$ cat src/rtl/mem_arbiter.sv
// mem_arbiter: shares one memory port between the icache and dcache line engines.
// Each grant runs a full-line burst of WORDS_PER_LINE word beats. The FSM runs
// IDLE -> BURST -> TURN -> IDLE.
// Define ARB_ROUND_ROBIN_EN to alternate grants on a tie; otherwise the dcache always wins ties.
module mem_arbiter #(
    parameter int unsigned ADDR_W         = 32,
    parameter int unsigned DATA_W         = 32,
    parameter int unsigned WORDS_PER_LINE = 4
) (
    input  logic              clk,
    input  logic              reset,
    input  logic              ic_req,
    input  logic [ADDR_W-1:0] ic_addr,
    output logic [DATA_W-1:0] ic_rdata,
    output logic              ic_valid,
    output logic              ic_done,
    input  logic              dc_req,
    input  logic              dc_we,
    input  logic [ADDR_W-1:0] dc_addr,
    input  logic [DATA_W-1:0] dc_wdata,
    output logic              dc_wnext,
    output logic [DATA_W-1:0] dc_rdata,
    output logic              dc_valid,
    output logic              dc_done,
    output logic              mem_req,
    output logic              mem_we,
    output logic [ADDR_W-1:0] mem_addr,
    output logic [DATA_W-1:0] mem_wdata,
    input  logic [DATA_W-1:0] mem_rdata,
    input  logic              mem_ack
);

    localparam int unsigned       CNT_W     = $clog2(WORDS_PER_LINE);
    localparam int unsigned       OFF_W     = CNT_W + 2;
    localparam logic [ADDR_W-1:0] LINE_MASK = ~((ADDR_W'(1) << OFF_W) - ADDR_W'(1));
    localparam logic [CNT_W-1:0]  LAST_CNT  = CNT_W'(WORDS_PER_LINE - 1);

    typedef enum logic [1:0] {IDLE, BURST, TURN} state_t;

    state_t              r_state;
    logic                r_grant_dc;   // 1: dcache owns the current burst
    logic [ADDR_W-1:0]   r_base;
    logic [CNT_W-1:0]    r_cnt;
    logic                r_mem_req;
    logic                r_mem_we;
    logic [ADDR_W-1:0]   r_mem_addr;
`ifdef ARB_ROUND_ROBIN_EN
    logic                r_last_dc;    // 1: dcache was granted most recently
`endif

    logic                w_pick_dc;
    logic [ADDR_W-1:0]   w_req_base;
    logic [CNT_W-1:0]    w_next_cnt;
    logic                w_beat;
    logic                w_last;

    // Pick the winner among the current requesters; a single requester always wins.
    always_comb begin
`ifdef ARB_ROUND_ROBIN_EN
        if (ic_req && dc_req) begin
            w_pick_dc = ~r_last_dc;
        end else begin
            w_pick_dc = dc_req;
        end
`else
        w_pick_dc = dc_req;
`endif
        w_req_base = (w_pick_dc ? dc_addr : ic_addr) & LINE_MASK;
    end

    assign w_next_cnt = r_cnt + CNT_W'(1);
    assign w_beat     = (r_state == BURST) && mem_ack;
    assign w_last     = (r_cnt == LAST_CNT);

    // Burst sequencing: grant, beat counting, registered memory-port controls.
    always_ff @(posedge clk or posedge reset) begin
        if (reset) begin
            r_state    <= IDLE;
            r_grant_dc <= 1'b0;
            r_base     <= '0;
            r_cnt      <= '0;
            r_mem_req  <= 1'b0;
            r_mem_we   <= 1'b0;
            r_mem_addr <= '0;
`ifdef ARB_ROUND_ROBIN_EN
            r_last_dc  <= 1'b1;
`endif
        end else begin
            case (r_state)
                IDLE: begin
                    if (ic_req || dc_req) begin
                        r_grant_dc <= w_pick_dc;
                        r_base     <= w_req_base;
                        r_cnt      <= '0;
                        r_mem_addr <= w_req_base;
                        r_mem_we   <= w_pick_dc & dc_we;
                        r_mem_req  <= 1'b1;
                        r_state    <= BURST;
`ifdef ARB_ROUND_ROBIN_EN
                        r_last_dc  <= w_pick_dc;
`endif
                    end
                end
                BURST: begin
                    if (mem_ack) begin
                        r_cnt      <= w_next_cnt;
                        r_mem_addr <= r_base | (ADDR_W'(w_next_cnt) << 2);
                        if (w_last) begin
                            r_mem_req <= 1'b0;
                            r_mem_we  <= 1'b0;
                            r_state   <= TURN;
                        end
                    end
                end
                // One dead cycle so the finished requester can drop its request.
                TURN: begin
                    r_state <= IDLE;
                end
                default: begin
                    r_state <= IDLE;
                end
            endcase
        end
    end

    // Beat strobes are combinational from mem_ack so data is never delayed.
    always_comb begin
        ic_valid = w_beat & ~r_grant_dc;
        dc_valid = w_beat & r_grant_dc & ~r_mem_we;
        dc_wnext = w_beat & r_grant_dc & r_mem_we;
        ic_done  = w_beat & w_last & ~r_grant_dc;
        dc_done  = w_beat & w_last & r_grant_dc;
    end

    assign ic_rdata  = mem_rdata;
    assign dc_rdata  = mem_rdata;
    assign mem_wdata = dc_wdata;
    assign mem_req   = r_mem_req;
    assign mem_we    = r_mem_we;
    assign mem_addr  = r_mem_addr;

endmodule
$ cat config.mk
export PLATFORM = ihp-sg13g2
export DESIGN_NAME = mem_arbiter
export DESIGN_NICKNAME = d
export VERILOG_FILES = /design/src/rtl/mem_arbiter.sv
export SDC_FILE = /design/constraint.sdc
export NUM_CORES = 1
export LEC_CHECK = 0
export BUFFER_PORTS_ARGS = -buffer_cell sg13g2_buf_2
export CORE_MARGIN = 30
export CORE_UTILIZATION = 30
export DETAILED_ROUTE_END_ITERATION = 10
export PLACE_DENSITY = 0.58
export SLEW_MARGIN = 10
export SYNTH_ARGS = -nofsm -noshare
export SYNTH_HDL_FRONTEND = slang
export SYNTH_SLANG_ARGS = --single-unit
$ cat constraint.sdc
create_clock -name clk -period 4.4 [get_ports clk]
set_input_delay 0.22 -clock clk [delete_from_list [all_inputs] [get_ports clk]]
set_output_delay 0.22 -clock clk [all_outputs]
set_load 0.005 [all_outputs]
==> results.cfg <==
[outcome]
violations = max-fanout violations
status = finished with violations

[critical_path]
start_kind = flop
end_kind = flop
crit_required_ns = 4.57
worstPathMaxFanout = 8
max_stage_delay_ns = 0.28
slowest_stage = nor2b_1
cp.arrival_ns = 1.79
critPathKind = reg2reg
crit_chain = nor2b_1, buf_1, buf_1, buf_1, buf_1, nand2_1, o21ai_1, mux2_1
cpMostUsedCell = buf_1

[clock_tree]
cts-resized-gates = 0
cts-buffers-inserted = 17
worstSkewPairLatency_ns = 0.29
cts_root_buffer = buf_8
htreeDepth = 4
cts_tree = done
postCtsSetupRepairBufs = 0
cts_hold_buf = 0
ctsLongestPathBuffers = 2
clkTransAtPathRegs_ns = 0.03
cts_sinks = 63

[sta]
rsz0062_at_grt = false
fin_tns_setup_ns = 0
setup_viol = 0
fin_skew_ns = 0.00424
drv_fanout = 1
fin_crit_ns = 1.62
hold_viol = 0
worst_slew_pin_slew_ns = 0.274
slew_violations = 0
fmax_mhz = 617
period_share_pct = 36.9
slew_headroom_pct = 89.1

[global_routing]
grt_max_degree = 17
overflow = 0
grt_pass1_vias = 2830
grt_pass1_wl_um = 20500
grt_usage_pct = 4.47
antenna_found_initial = 0

[floorplan]
initial_core_util_pct = 30.6
die_x_um = 206
die_area_um2 = 42400
core_um2 = 20900
die_h_um = 206
taps = 0
fp-row-count = 38
ios = 269

[synthesis]
yosysWarnings = 1
synth.most_common_cell = buf_1
synth.cell_area_um2 = 6380
synth_top_area_share_pct = 48.4
synth_seq_cells = 63
synth_cells = 418
ys_types = 20
synth_commonest_cells = 101 x buf_1, 63 x dfrbpq_1, 56 x a21oi_1
yosysTopAreaCell = dfrbpq_1
ys_seq_area_share_pct = 48.4
syn_area_per_cell_um2 = 15.3
synth-main-ff-cell = dfrbpq_1
synth_area_leaders = dfrbpq_1 48%, buf_1 11%, a21oi_1 8.0%

[route]
ant_nets = 0
wl_um = 14100
route.detailed.wl_per_inst_um = 31.1
drc_errors = 0
vias = 2562
routed_via_density = 5.64
initialDrtViolationCount = 103
dr.pass1.iters = 4

[worst_hold_path]
hp-class = in2reg

[pwr]
p_per_area_nw_per_um2 = 361
irDropWorstVdd_uv = 5620
p_leak_nw = 897

[final_layout]
antennaDiodeCount = 0
fill_cells = 1370
area_delta_synth_final_pct = 14.2
nets = 589
final_cells = 454
drive_gt1_share_pct = 25.8

[placed_design]
hpwl_um = 12100
dpl.cell_count = 436
gp_congestion = 0.552
io_buffers = 98

[run]
drv_cap = 0
## critical path, delay by kind of cell, from the launching register on
kind / cells / cell delay (ns)
simple gates: 2 / 0.36
compound gates: 1 / 0.05
mux: 1 / 0.11
buf+inv: 4 / 0.77
flops: 1 / 0.22
## sequential cells by signal (all words and copies together) (netlist names)
signal      flops
r_state         2
r_base         28
r_grant_dc      1
r_cnt           1
mem_we          1
mem_addr       29
mem_req         1
## report_power, final
part | switching [mW] | internal (mW)
combinational | 0.303 | 0.328
sequential | 0.0929 | 1.16
clock | 0.203 | 0.543
## metrics by stage
step	setup WS [ns]	hold slack (ns)	util, %	cell area, um^2	total power [mW]
finish	2.78	0.105	34.9	7290	2.63
global route	2.59	0.0941	34.9	7290	2.78
CTS	2.77	0.0822	34.9	7290	2.67
detailed placement	2.68	0.294	31.3	6530	1.91
global placement	2.70	0.292	31.3	6530	1.89
floorplan	2.87	0.281	-	6390	1.72
## layer usage
metal | vias to the layer above | global-route usage [%] | wire length [um]
Metal5 | - | 0 | 0
Metal3 | 45 | 8.01 | 6940
Metal4 | 0 | 0.353 | 252
Metal1 | 1396 | - | -
Metal2 | 1121 | 9.72 | 6910
## path summary, 6_finish.rpt
check | from | to | slack (ns) | cells after the start
max in group asynchronous | reset | mem_addr[25]$_DFFE_PP0P_ | 3.38 | 5
hold reg to reg | r_base[5]$_DFFE_PP0P_ | r_base[5]$_DFFE_PP0P_ | 0.30 | 2
setup reg to reg | r_state[0]$_DFFE_PP0P_ | mem_addr[10]$_DFFE_PP0P_ | 2.78 | 8
hold / removal | dc_we | mem_we$_DFFE_PP0P_ | 0.10 | 3
min in group asynchronous | reset | mem_addr[14]$_DFFE_PP0P_ | 0.26 | 2
setup / recovery | r_state[0]$_DFFE_PP0P_ | mem_addr[10]$_DFFE_PP0P_ | 2.78 | 8
## cell families (layout without fill, tap and decap cells)
group           count (synthesis)  count (layout)  share of synthesized area, %
compound gates                 90              90                          12.9
other cells                     1               2                         0.114
flops                          63              63                          48.4
mux                            28              28                          7.96
buf+inv                       126             161                          16.7
simple gates                  110             110                          14.0
## area by class of cell
class / instances / area [um^2] / share of cell area, %
tie: 2 / 14.5 / 0.199
multi-input combinational: 228 / 2220 / 30.5
sequential: 63 / 3090 / 42.4
timing repair buffer: 139 / 1190 / 16.3
inverter: 4 / 21.8 / 0.299
clock buffer: 17 / 749 / 10.3
clock inverter: 1 / 5.44 / 0.0747
## cells in the final DEF (no fill, tap or decap)
cell,count
nand3_1,3
buf_1,41
o21ai_1,32
nand2b_1,4
nor3_1,1
nor2b_1,32
inv_1,5
dfrbpq_1,63
buf_8,1
a22oi_1,1
mux2_1,28
nor2_1,36
a21oi_1,56
tielo,2
nand2_1,31
buf_2,98
nand4_1,1
a21o_1,1
buf_16,16
nor3_2,2
No activity file was read; power rests on OpenSTA's default activity.
